### config.mk
export PLATFORM = ihp-sg13g2
export DESIGN_NAME = pipelined_ripple_adder
export DESIGN_NICKNAME = d
export VERILOG_FILES = /design/src/rtl/pipe_adder_pkg.sv /design/src/rtl/adder_chunk_stage.sv /design/src/rtl/pipelined_ripple_adder.sv
export SDC_FILE = /design/constraint.sdc
export NUM_CORES = 1
export LEC_CHECK = 0
export BUFFER_PORTS_ARGS = -buffer_cell sg13g2_buf_4
export CORE_MARGIN = 30
export CORE_UTILIZATION = 50
export DETAILED_ROUTE_END_ITERATION = 12
export GPL_ROUTABILITY_DRIVEN = 0
export HOLD_SLACK_MARGIN = 0.15
export PLACE_DENSITY_LB_ADDON = 0.05
export SYNTH_ARGS = -nofsm -noshare
export SYNTH_HDL_FRONTEND = slang
export SYNTH_HIERARCHICAL = 1
export SYNTH_SLANG_ARGS = --single-unit
### constraint.sdc
create_clock -name clk -period 1.06 [get_ports clk]
set_input_delay 0.106 -clock clk [delete_from_list [all_inputs] [get_ports clk]]
set_output_delay 0.106 -clock clk [all_outputs]
set_load 0.01 [all_outputs]
### src/rtl/pipe_adder_pkg.sv
// Shared definitions for the pipelined ripple-carry adder: default widths,
// stage-count derivation, the stage record layout and the full-adder cell.
package pipe_adder_pkg;

  localparam int DEF_DATA_WIDTH  = 16;
  localparam int DEF_CHUNK_WIDTH = 4;

  // Pipeline depth: one register stage per chunk.
  function automatic int stages_of(input int data_width, input int chunk_width);
    return data_width / chunk_width;
  endfunction

  // Stage record at the default width. Non-default widths use the same
  // field order, declared locally where the widths are known.
  typedef struct packed {
    logic                        valid;
    logic [DEF_DATA_WIDTH-1:0]   sum_lo;
    logic                        carry;
    logic [2*DEF_DATA_WIDTH-1:0] ops_hi;
  } stage_rec_t;

  // Full-adder cell, returned as {carry_out, sum}.
  function automatic logic [1:0] full_add(input logic a, input logic b, input logic ci);
    return {(a & b) | (a & ci) | (b & ci), a ^ b ^ ci};
  endfunction

endpackage

### src/rtl/adder_chunk_stage.sv
// One pipeline stage: a CHUNK_WIDTH ripple add on chunk IDX of the operands,
// followed by the stage register (enable = global advance, synchronous clear).
// Operands travel at full width; bits already consumed are never read
// downstream and are trimmed by synthesis.
// Optional: PIPE_ADDER_OVF_EN adds a registered signed-overflow flag.
module adder_chunk_stage
  import pipe_adder_pkg::*;
#(
  parameter int DATA_WIDTH  = DEF_DATA_WIDTH,
  parameter int CHUNK_WIDTH = DEF_CHUNK_WIDTH,
  parameter int IDX         = 0
) (
  input  logic                  clk,
  input  logic                  rst_n,
  input  logic                  en,
  input  logic                  prev_vld,
  input  logic [DATA_WIDTH-1:0] prev_sum,
  input  logic                  prev_carry,
  input  logic [DATA_WIDTH-1:0] prev_a,
  input  logic [DATA_WIDTH-1:0] prev_b,
  output logic                  vld,
  output logic [DATA_WIDTH-1:0] sum,
  output logic                  carry,
  output logic [DATA_WIDTH-1:0] a,
  output logic [DATA_WIDTH-1:0] b
`ifdef PIPE_ADDER_OVF_EN
  ,
  output logic                  ovf
`endif
);

  localparam int LO = IDX * CHUNK_WIDTH;

  typedef struct packed {
    logic                  valid;
    logic [DATA_WIDTH-1:0] sum;
    logic                  carry;
    logic [DATA_WIDTH-1:0] a;
    logic [DATA_WIDTH-1:0] b;
  } stage_t;

  stage_t                 stage_reg;
  stage_t                 stage_next;
  logic [CHUNK_WIDTH:0]   c;
  logic [CHUNK_WIDTH-1:0] chunk_sum;

  // Ripple chain through this chunk, one full-adder cell per bit.
  assign c[0] = prev_carry;
  genvar gi;
  generate
    for (gi = 0; gi < CHUNK_WIDTH; gi++) begin : g_bit
      assign {c[gi+1], chunk_sum[gi]} = full_add(prev_a[LO+gi], prev_b[LO+gi], c[gi]);
    end
  endgenerate

  // Insert this chunk into the partial sum; everything else passes through.
  always_comb begin
    stage_next              = '0;
    stage_next.valid        = prev_vld;
    stage_next.sum          = prev_sum;
    stage_next.sum[LO +: CHUNK_WIDTH] = chunk_sum;
    stage_next.carry        = c[CHUNK_WIDTH];
    stage_next.a            = prev_a;
    stage_next.b            = prev_b;
  end

  // Stage register: clears on reset, loads on advance, otherwise holds.
  always_ff @(posedge clk) begin
    if (!rst_n) begin
      stage_reg <= '0;
    end else if (en) begin
      stage_reg <= stage_next;
    end
  end

  assign vld   = stage_reg.valid;
  assign sum   = stage_reg.sum;
  assign carry = stage_reg.carry;
  assign a     = stage_reg.a;
  assign b     = stage_reg.b;

`ifdef PIPE_ADDER_OVF_EN
  logic ovf_reg;

  // Signed overflow: carry into this chunk's top bit differs from carry out.
  always_ff @(posedge clk) begin
    if (!rst_n) begin
      ovf_reg <= 1'b0;
    end else if (en) begin
      ovf_reg <= c[CHUNK_WIDTH-1] ^ c[CHUNK_WIDTH];
    end
  end

  assign ovf = ovf_reg;
`endif

endmodule

### src/rtl/pipelined_ripple_adder.sv
// Pipelined ripple-carry adder: DATA_WIDTH add split into STAGES chunks of
// CHUNK_WIDTH bits, one chunk per register stage, valid/ready on both sides.
// The whole pipeline advances together on adv, so bubbles are kept.
// Optional: PIPE_ADDER_OVF_EN adds the out_ovf signed-overflow output.
module pipelined_ripple_adder
  import pipe_adder_pkg::*;
#(
  parameter int DATA_WIDTH  = DEF_DATA_WIDTH,
  parameter int CHUNK_WIDTH = DEF_CHUNK_WIDTH
) (
  input  logic                  clk,
  input  logic                  rst_n,
  input  logic [DATA_WIDTH-1:0] in_a,
  input  logic [DATA_WIDTH-1:0] in_b,
  input  logic                  in_ci,
  input  logic                  in_vld,
  output logic                  in_rd,
  output logic [DATA_WIDTH-1:0] out_s,
  output logic                  out_co,
  output logic                  out_vld,
  input  logic                  out_rd
`ifdef PIPE_ADDER_OVF_EN
  ,
  output logic                  out_ovf
`endif
);

  localparam int STAGES = stages_of(DATA_WIDTH, CHUNK_WIDTH);

  generate
    if (DATA_WIDTH % CHUNK_WIDTH != 0) begin : g_width_check
      $error("DATA_WIDTH must be a multiple of CHUNK_WIDTH");
    end
  endgenerate

  logic                  adv;
  logic                  vld_w   [STAGES];
  logic [DATA_WIDTH-1:0] sum_w   [STAGES];
  logic                  carry_w [STAGES];
  logic [DATA_WIDTH-1:0] a_w     [STAGES];
  logic [DATA_WIDTH-1:0] b_w     [STAGES];
`ifdef PIPE_ADDER_OVF_EN
  logic                  ovf_w   [STAGES];
`endif

  // Move whenever the output slot is empty or being drained.
  assign adv   = out_rd | ~out_vld;
  assign in_rd = adv;

  genvar gi;
  generate
    for (gi = 0; gi < STAGES; gi++) begin : g_stage
      logic                  p_vld;
      logic [DATA_WIDTH-1:0] p_sum;
      logic                  p_carry;
      logic [DATA_WIDTH-1:0] p_a;
      logic [DATA_WIDTH-1:0] p_b;

      if (gi == 0) begin : g_first
        assign p_vld   = in_vld & adv;
        assign p_sum   = '0;
        assign p_carry = in_ci;
        assign p_a     = in_a;
        assign p_b     = in_b;
      end else begin : g_rest
        assign p_vld   = vld_w[gi-1];
        assign p_sum   = sum_w[gi-1];
        assign p_carry = carry_w[gi-1];
        assign p_a     = a_w[gi-1];
        assign p_b     = b_w[gi-1];
      end

      adder_chunk_stage #(
        .DATA_WIDTH (DATA_WIDTH),
        .CHUNK_WIDTH(CHUNK_WIDTH),
        .IDX        (gi)
      ) u_stage (
        .clk       (clk),
        .rst_n     (rst_n),
        .en        (adv),
        .prev_vld  (p_vld),
        .prev_sum  (p_sum),
        .prev_carry(p_carry),
        .prev_a    (p_a),
        .prev_b    (p_b),
        .vld       (vld_w[gi]),
        .sum       (sum_w[gi]),
        .carry     (carry_w[gi]),
        .a         (a_w[gi]),
        .b         (b_w[gi])
`ifdef PIPE_ADDER_OVF_EN
        ,
        .ovf       (ovf_w[gi])
`endif
      );
    end
  endgenerate

  assign out_vld = vld_w[STAGES-1];
  assign out_s   = sum_w[STAGES-1];
  assign out_co  = carry_w[STAGES-1];
`ifdef PIPE_ADDER_OVF_EN
  assign out_ovf = ovf_w[STAGES-1];
`endif

endmodule

==> results of run 1 <==
==> area by class of cell <==
| class | count | area (um^2) | share of cell area [%] |
|---|---|---|---|
| clock buffers | 17 | 392 | 3.44 |
| inverters | 10 | 56.2 | 0.494 |
| multi-input cells | 377 | 3580 | 31.5 |
| flip-flops and latches | 96 | 4700 | 41.3 |
| tie cells | 96 | 697 | 6.12 |
| repair buffers | 147 | 1950 | 17.1 |
==> metrics by stage <==
stage	util (%)	power (W)	TNS, ns	hold WS [ns]	cell area, um^2
final	67.1	0.00776	0	0.253	11400
after global routing	67.1	0.00802	-0.00914	0.231	11400
after CTS	66.8	0.00782	0	0.236	11300
after detailed placement	60.6	0.00574	0	0.286	10300
after global placement	60.6	0.00572	0	0.283	10300
after floorplan	-	0.00552	0	0.193	9420
==> path summary, 6_finish.rpt <==
check / cells after the start / to / slack (ns) / start
setup / recovery: 7 / g_stage[0].u_stage/sum[1] / 0.04 / in_ci
hold / removal: 5 / g_stage[2].u_stage/carry / 0.25 / out_rd
setup reg to reg: 4 / g_stage[2].u_stage/carry / 0.04 / g_stage[1].u_stage/a[8]
hold reg to reg: 2 / g_stage[2].u_stage/a[13] / 0.30 / g_stage[1].u_stage/a[13]
==> what timing repair did <==
| item | in CTS | in global routing |
|---|---|---|
| setup endpoints to repair | 1 | 19 |
| endpoints found under the hold margin | 47 | 0 |
| pin swaps | 0 | 2 |
| hold buffers | 39 | 0 |
| setup buffers | 1 | 3 |
| gates resized for setup | 2 | 8 |
==> state kept, by name (all words and copies together) (netlist names) <==
name	count
g_stage.u_stage/sum	40
g_stage.u_stage/b	24
g_stage.u_stage/vld	4
g_stage.u_stage/carry	4
g_stage.u_stage/a	24
==> where the power goes <==
group	total (W)	switching, W	internal (W)
Clock	0.00198	0.000838	0.00114
Sequential	0.00520	0.0000877	0.00511
Combinational	0.000584	0.000260	0.000324
==> critical path, stage by stage <==
cell           delay (ns)
dlygate4sd3_1        0.36
buf_4                0.10
nor2_2               0.04
dlygate4sd3_1        0.39
nor4_2               0.10
a221oi_1             0.07
nor2_1               0.06
==> per-layer routing <==
metal | GRT usage, % | vias to the layer above
Metal5 | 0 | -
Metal4 | 0 | 0
Metal3 | 9.46 | 45
Metal2 | 14.0 | 1685
Metal1 | - | 2179
==> metrics.md, run 1 <==
| Metric | Value |
|---|---|
| Status | `finished with violations` |
| Failing checks | `fanout limit` |
| Worst-skew pair later-pin latency | `0.33 ns` |
| Remaining DRCs | `0` |
| Vias per cell | `between 5 and 6` |
| Non-Filler Instances | `743` |
| # clock sinks | `96` |
| Initial antenna violation count | `0` |
| CTS tree | `done` |
| Most common cell after layout, fill and taps aside | `nand2_1` |
| Worst-path maximum fanout | `3` |
| Clk root buf | `buf_4` |
| Number of port buffers | `between 50 and 60` |
| Worst Skew | `0.00764 ns` |
| Synth Warn # | `7` |
| Arr. time, crit path | `about 1.2 ns` |
| Die ar. | `0.0370 mm^2` |
| All-layer global routing usage | `5.74%` |
| Min-delay worst type | `primary input to register` |
| Critical path type | `primary input to register` |
| P&R area growth vs syn | `30.0%` |
| Mapped Cells | `approximately 540` |
| Shortest period the worst path allows | `about 1.0 ns` |
| Vias in the first global route | `roughly 4100` |
| Inserted Clock Buffers | `17` |
| Fillers | `between 800 and 900` |
| Max-cap violations | `0` |
| Max-slew headroom | `90.7%` |
| DRT antenna net count | `0` |
| Worst endpoint required time | `1.27 ns` |
| VDD IR max | `0.00739 V` |
| Final period utilization | `96.4%` |
| H-tree levels | `4` |
| Final Hold Viols | `0` |
| Core area | `0.0170 mm^2` |
| Endpoints failing setup | `0` |
| Wire length on Metal4 | `193 um` |
| Power Dens Cells | `682 mW/mm^2` |
| Crit. End Element | `register` |
| Metal2 WL | `8.33 mm` |
| Placed cell count | `684` |
| Avg Cell Area, Syn | `16.3 um^2` |
| Top Layer Used | `Metal4` |
| Drt first pass iters | `4` |
| HPWL Detailed | `11.8 mm` |
| Fin. max-slew vios | `0` |
| Metal3 WL post-DR | `6.93 mm` |
| Iter 0 DRT Violations | `about 200` |
| CTS Buffer Depth | `2` |
| Fraction of layout cells with a size suffix above 1 | `around 14%` |
| Most frequent cells in the layout | `nand2_1, tiehi, dfrbpq_1` |
| Worst-margin pin slew | `~0.23 ns` |
| Antenna cells | `0` |
| Pins over their fanout limit | `1` |
| Worst setup margin | `0.0386 ns` |
| First-pass GRT wire length | `24.8 mm` |
| Via Count | `~3900` |
| Worst setup SP type | `primary input` |
| Clk pin slew, worst setup/hold paths | `around 0.030 ns` |
| Pre-CTS setup slack | `about 0.042 ns` |
| Ports | `56` |
| Die W | `192 um` |
| Tap cells | `0` |
| Final wirelength | `roughly 15 mm` |
| Die height | `192 um` |
| Fin nets | `~800` |
| Site Rows | `34` |
| Starting Density | `51.6%` |
| Largest net degree at the start of global routing | `17` |
| Leak | `420 nW` |
| Max Freq | `about 1000 MHz` |
| Overflow after GRT | `0` |
| Synthesized cell area | `0.00876 mm^2` |
| Wire length per cell | `20.8 um` |
Note: power is estimated with default switching activity, not from simulation.
==> inputs of run 2 (changes only) <==
- REMOVE_ABC_BUFFERS: not set -> 1
- clock period: 1.06 -> 1.3 ns (I/O delays scaled with it)
==> run 2 against run 1 <==
Compared with the run above:
- the flow still finishes with violations (fanout limit)
- sequential share of layout area increased by 0.38 points
- sequential power decreased by 18%
- clock-buffer cell count unchanged
- via count increased by 0.33%
- core utilization decreased by 0.61 points
- clock skew decreased by 0.0042 ns
- flip-flop and latch count unchanged
- worst setup slack improved by 0.058 ns
- first-iteration DRC count increased by 11%
- critical endpoint is now in_rd
- largest power group unchanged
- highest routed layer is now Metal5
==> metrics.md, run 2 (synthesized netlist as in run 1, its figures left out) <==
| Metric | Value |
|---|---|
| Status | `finished with violations` |
| Failing checks | `fanout limit` |
| Worst Skew | `0.00343 ns` |
| # clock sinks | `96` |
| Overflow after GRT | `0` |
| Core area | `approximately 0.017 mm^2` |
| Inserted Clock Buffers | `17` |
| Max reg flops | `40` |
| Remaining DRCs | `0` |
| Worst-skew pair later-pin latency | `0.34 ns` |
| Largest net degree at the start of global routing | `17` |
| Number of port buffers | `55` |
| Wire length per cell | `20.7 um` |
| Most common cell after layout, fill and taps aside | `nand2_1` |
| Die height | `192 um` |
| CTS tree | `done` |
| Sequential share of power | `roughly two thirds` |
| Die ar. | `0.0370 mm^2` |
| HPWL Detailed | `~12 mm` |
| Pint | `roughly 0.0054 W` |
| CP Cell Sequence | `nand2b_2 > buf_4 > buf_8 > buf_8 > buf_2 > buf_4` |
| Fin. max-slew vios | `0` |
| Leak | `approximately 430 nW` |
| Site Rows | `34` |
| Net Switching | `0.000970 W` |
| Iter 0 DRT Violations | `218` |
| Ports | `56` |
| Tap cells | `0` |
| DRT antenna net count | `0` |
| Finished Core Util | `66.5%` |
| CTS Buffer Depth | `2` |
| Worst-margin pin slew | `0.280 ns` |
| Critical path type | `register to output port` |
| Starting Density | `51.6%` |
| Power Dens Cells | `561 mW/mm^2` |
| VDD IR max | `0.00771 V` |
| Arr. time, crit path | `1.07 ns` |
| Via Count | `3922` |
| Worst endpoint required time | `1.17 ns` |
| Clock share of power | `25.6%` |
| Max-cap violations | `0` |
| Fraction of layout cells with a size suffix above 1 | `12.0%` |
| Crit. End Element | `output port` |
| Peak per-stage delay on the critical path | `0.19 ns` |
| Top delay family on crit path | `buffers and inverters` |
| Shortest period the worst path allows | `approximately 1.2 ns` |
| Placed cell count | `686` |
| Min-delay worst type | `primary input to register` |
| Sw frac | `about 15%` |
| Fin nets | `782` |
| Vias per cell | `5.28` |
| Die W | `192 um` |
| Drt first pass iters | `4` |
| Final wirelength | `roughly 15 mm` |
| Max Freq | `831 MHz` |
| Final period utilization | `between 90% and 100%` |
| First-pass GRT wire length | `25.0 mm` |
| Non-Filler Instances | `about 740` |
| Antenna cells | `0` |
| Final Hold Viols | `0` |
| Vias in the first global route | `4063` |
| All-layer global routing usage | `5.89%` |
| Endpoints failing setup | `0` |
| Combinational share of power | `approximately 7.5%` |
| Clk pin slew, worst setup/hold paths | `0.03 ns` |
| RSZ-0062 raised after global routing | `false` |
| WP buf/inv | `5` |
| Most frequent cells in the layout | `nand2_1, tiehi, dfrbpq_1` |
| Fillers | `820` |
| Worst setup SP type | `register` |
| Clk root buf | `buf_4` |
| H-tree levels | `4` |
| Crit-path slowest cell | `dfrbpq_2` |
| Pins over their fanout limit | `1` |
| Initial antenna violation count | `0` |
| Worst-path maximum fanout | `8` |
| P&R area growth vs syn | `28.8%` |
| Max-slew headroom | `88.8%` |
## run 2: changes by cell type in the layout (fill, tap and decap cells not counted), moves of 2 or more
cell and change:
buf_1 +10, buf_8 -4, buf_2 -5, buf_4 -2
## run 2: layout make-up
class | count | area [um^2] | share of cell area [%]
repair buffers | 147 | 1870 | 16.6
tie cells | 96 | 697 | 6.18
multi-input cells | 377 | 3560 | 31.6
flip-flops and latches | 96 | 4700 | 41.7
clock buffers | 17 | 392 | 3.47
inverters | 10 | 56.2 | 0.499
## run 2: worst paths after layout
kind / from / end / slack (ns) / depth (start not counted)
setup / recovery: g_stage[3].u_stage/vld / in_rd / 0.1 / 6
setup reg to reg: g_stage[3].u_stage/vld / g_stage[0].u_stage/carry / 0.16 / 8
hold reg to reg: g_stage[0].u_stage/b[8] / g_stage[1].u_stage/b[8] / 0.30 / 2
hold / removal: out_rd / g_stage[2].u_stage/vld / 0.19 / 5
## run 2: per-stage QoR
step / area, um^2 / hold WS (ns) / setup TNS [ns] / power (W) / worst slack, ns
finish: 11300 / 0.193 / 0 / 0.00633 / 0.0969
CTS: 11300 / 0.178 / 0 / 0.00639 / 0.00658
global route: 11300 / 0.186 / 0 / 0.00655 / 0.00332
floorplan: 9020 / 0.217 / -56.32 / 0.00449 / -0.845
global placement: 10200 / 0.283 / 0 / 0.00466 / 0.235
detailed placement: 10200 / 0.287 / 0 / 0.00467 / 0.210
## run 2: power groups by stage
stage	Clock [W]	Combinational, W	Sequential [W]
CTS	0.00168	0.000470	0.00424
detailed placement	0	0.000391	0.00428
global route	0.00177	0.000532	0.00425
finish	0.00162	0.000474	0.00424
floorplan	0	0.000227	0.00426
global placement	0	0.000382	0.00428
## run 2: routing by layer
layer	vias up	GRT usage [%]	wire length, um
Metal1	2188	-	-
Metal2	1673	16.1	9050
Metal3	59	8.35	5980
Metal4	2	0	347
Metal5	-	0	4
## run 2: timing repair
item                                    in CTS  in global routing
endpoints found under the setup margin       1                  1
setup buffers                                1                  0
hold endpoints to repair                    32                  0
hold buffers                                39                  0
pin swaps                                    0                  0
cloned                                       0                  0
gates resized for setup                      1                  2
## run 2: worst min-delay path: stages
cell and delay, ns:
buf_4 0.05, nand2b_2 0.11, buf_4 0.11, nand2_1 0.04
a21oi_1 0.05
==> inputs of run 3 (changes only) <==
- MAX_ROUTING_LAYER: not set -> Metal4
==> run 3 against run 2 <==
Compared with the run above:
- the run still ends with fanout limit unresolved
- sequential share of layout area did not move
- routed wire length is the same
- clock skew about the same
- design area unchanged
- die area stayed put
- worst hold slack lost 0.0023 ns
- final cell count did not move
- sequential power about the same
- flip-flop and latch count unchanged
- clock power about the same
- critical endpoint unchanged
- highest routed layer is now Metal4
==> metrics.md, run 3 (synthesized netlist as in run 1, its figures left out) <==
| Metric | Value |
|---|---|
| Fin. max-slew vios | `0` |
| Inserted Clock Buffers | `17` |
| Endpoints failing setup | `0` |
| CTS tree | `done` |
| Antenna cells | `0` |
| Final wirelength | `roughly 15 mm` |
| Worst setup SP type | `register` |
| Site Rows | `34` |
| RSZ-0062 raised after global routing | `false` |
| Crit. End Element | `output port` |
| Leak | `427 nW` |
| Iter 0 DRT Violations | `232` |
| Finished Core Util | `66.5%` |
| Setup TNS | `0 ns` |
| Status | `finished with violations` |
| Crit-path slowest cell | `dfrbpq_2` |
| Peak per-stage delay on the critical path | `0.19 ns` |
| Largest net degree at the start of global routing | `17` |
| Failing checks | `fanout limit` |
| Worst endpoint required time | `1.17 ns` |
| Core area | `0.0170 mm^2` |
| Worst Skew | `0.00348 ns` |
| Min-delay worst type | `primary input to register` |
| VDD IR max | `~0.0077 V` |
| Fillers | `820` |
| Die W | `between 150 and 200 um` |
| Power Dens Cells | `561 mW/mm^2` |
| Initial antenna violation count | `0` |
| Max reg flops | `40` |
| Number of port buffers | `55` |
| All-layer global routing usage | `around 8.2%` |
| Max-cap violations | `0` |
| Remaining DRCs | `0` |
| Fraction of layout cells with a size suffix above 1 | `12.0%` |
| DRT antenna net count | `0` |
| HPWL Detailed | `11.6 mm` |
| Critical path type | `register to output port` |
| Vias per cell | `approximately 5.3` |
| Worst-path maximum fanout | `8` |
| Most frequent cells in the layout | `nand2_1, tiehi, dfrbpq_1` |
| Worst-skew pair later-pin latency | `0.34 ns` |
| Most common cell after layout, fill and taps aside | `nand2_1` |
| CTS Buffer Depth | `2` |
| Arr. time, crit path | `1.07 ns` |
| Worst-margin pin slew | `0.275 ns` |
| Final Hold Viols | `0` |
| CP Cell Sequence | `nand2b_2 > buf_4 > buf_8 > buf_8 > buf_2 > buf_4` |
| Die ar. | `0.0370 mm^2` |
| Clk root buf | `buf_4` |
| Max-slew headroom | `between 80% and 90%` |
| Overflow after GRT | `0` |
| Max Freq | `around 830 MHz` |
| Via Count | `3933` |
| P&R area growth vs syn | `28.8%` |
| Tap cells | `0` |
| Pins over their fanout limit | `1` |
| Starting Density | `51.6%` |
| First-pass GRT wire length | `25.1 mm` |
| H-tree levels | `4` |
| Shortest period the worst path allows | `1.20 ns` |
| Die height | `192 um` |
| Fin nets | `782` |
| Vias in the first global route | `4079` |
| Clk pin slew, worst setup/hold paths | `about 0.03 ns` |
| Ports | `56` |
| Drt first pass iters | `4` |
| Final period utilization | `92.4%` |
| # clock sinks | `96` |
| Wire length per cell | `a little over 20 um` |
run 3: cell counts in the layout (fill, tap and decap cells not counted):
No cell type changed its count.
run 3: per-stage QoR:
stage	total power [W]	std cells	area (um^2)	hold WS, ns	setup slack, ns
2_1_floorplan	0.00449	579	9020	0.217	-0.845
5_1_grt	0.00655	743	11300	0.186	0.00605
6_report	0.00633	743	11300	0.190	0.0986
3_3_place_gp	0.00466	686	10200	0.283	0.235
4_1_cts	0.00639	743	11300	0.178	0.00658
3_5_place_dp	0.00467	686	10200	0.287	0.210
run 3: final timing paths:
kind,start,to,slack [ns],cells after the start
worst min-delay path,out_rd,g_stage[2].u_stage/vld,0.19,5
worst max-delay path,g_stage[3].u_stage/vld,in_rd,0.1,6
worst max register to register,g_stage[3].u_stage/vld,g_stage[0].u_stage/carry,0.16,8
worst min register to register,g_stage[0].u_stage/b[8],g_stage[1].u_stage/b[8],0.30,2
run 3: layout make-up:
class | instances | area (um^2) | area share (%)
clock buffer | 17 | 392 | 3.47
inverter | 10 | 56.2 | 0.499
multi-input combinational | 377 | 3560 | 31.6
sequential | 96 | 4700 | 41.7
tie | 96 | 697 | 6.18
timing repair buffer | 147 | 1870 | 16.6
run 3: metal layers:
| metal | vias up | GRT usage (%) | wire length (um) |
|---|---|---|---|
| Metal4 | 0 | 0 | 261 |
| Metal2 | 1690 | 16.0 | 9120 |
| Metal3 | 55 | 8.37 | 6000 |
| Metal1 | 2188 | - | - |
| Metal5 | - | - | 0 |
run 3: repair_timing:
item / in CTS / in global routing
pin swaps: 0 / 0
gates resized for setup: 1 / 2
setup buffers: 1 / 0
endpoints found under the hold margin: 32 / 0
hold buffers: 39 / 0
setup endpoints to repair: 1 / 1
run 3: power by group:
part           internal [W]  switching [W]
Sequential          0.00417      0.0000678
Clock              0.000929       0.000694
Combinational      0.000263       0.000211
Total               0.00536       0.000973
run 3: critical path, delay by kind of cell, from the launching register on:
family | cells | cell delay, ns
buffers and inverters | 5 | 0.49
flip-flops | 1 | 0.19
AND/OR/NAND/NOR | 1 | 0.05
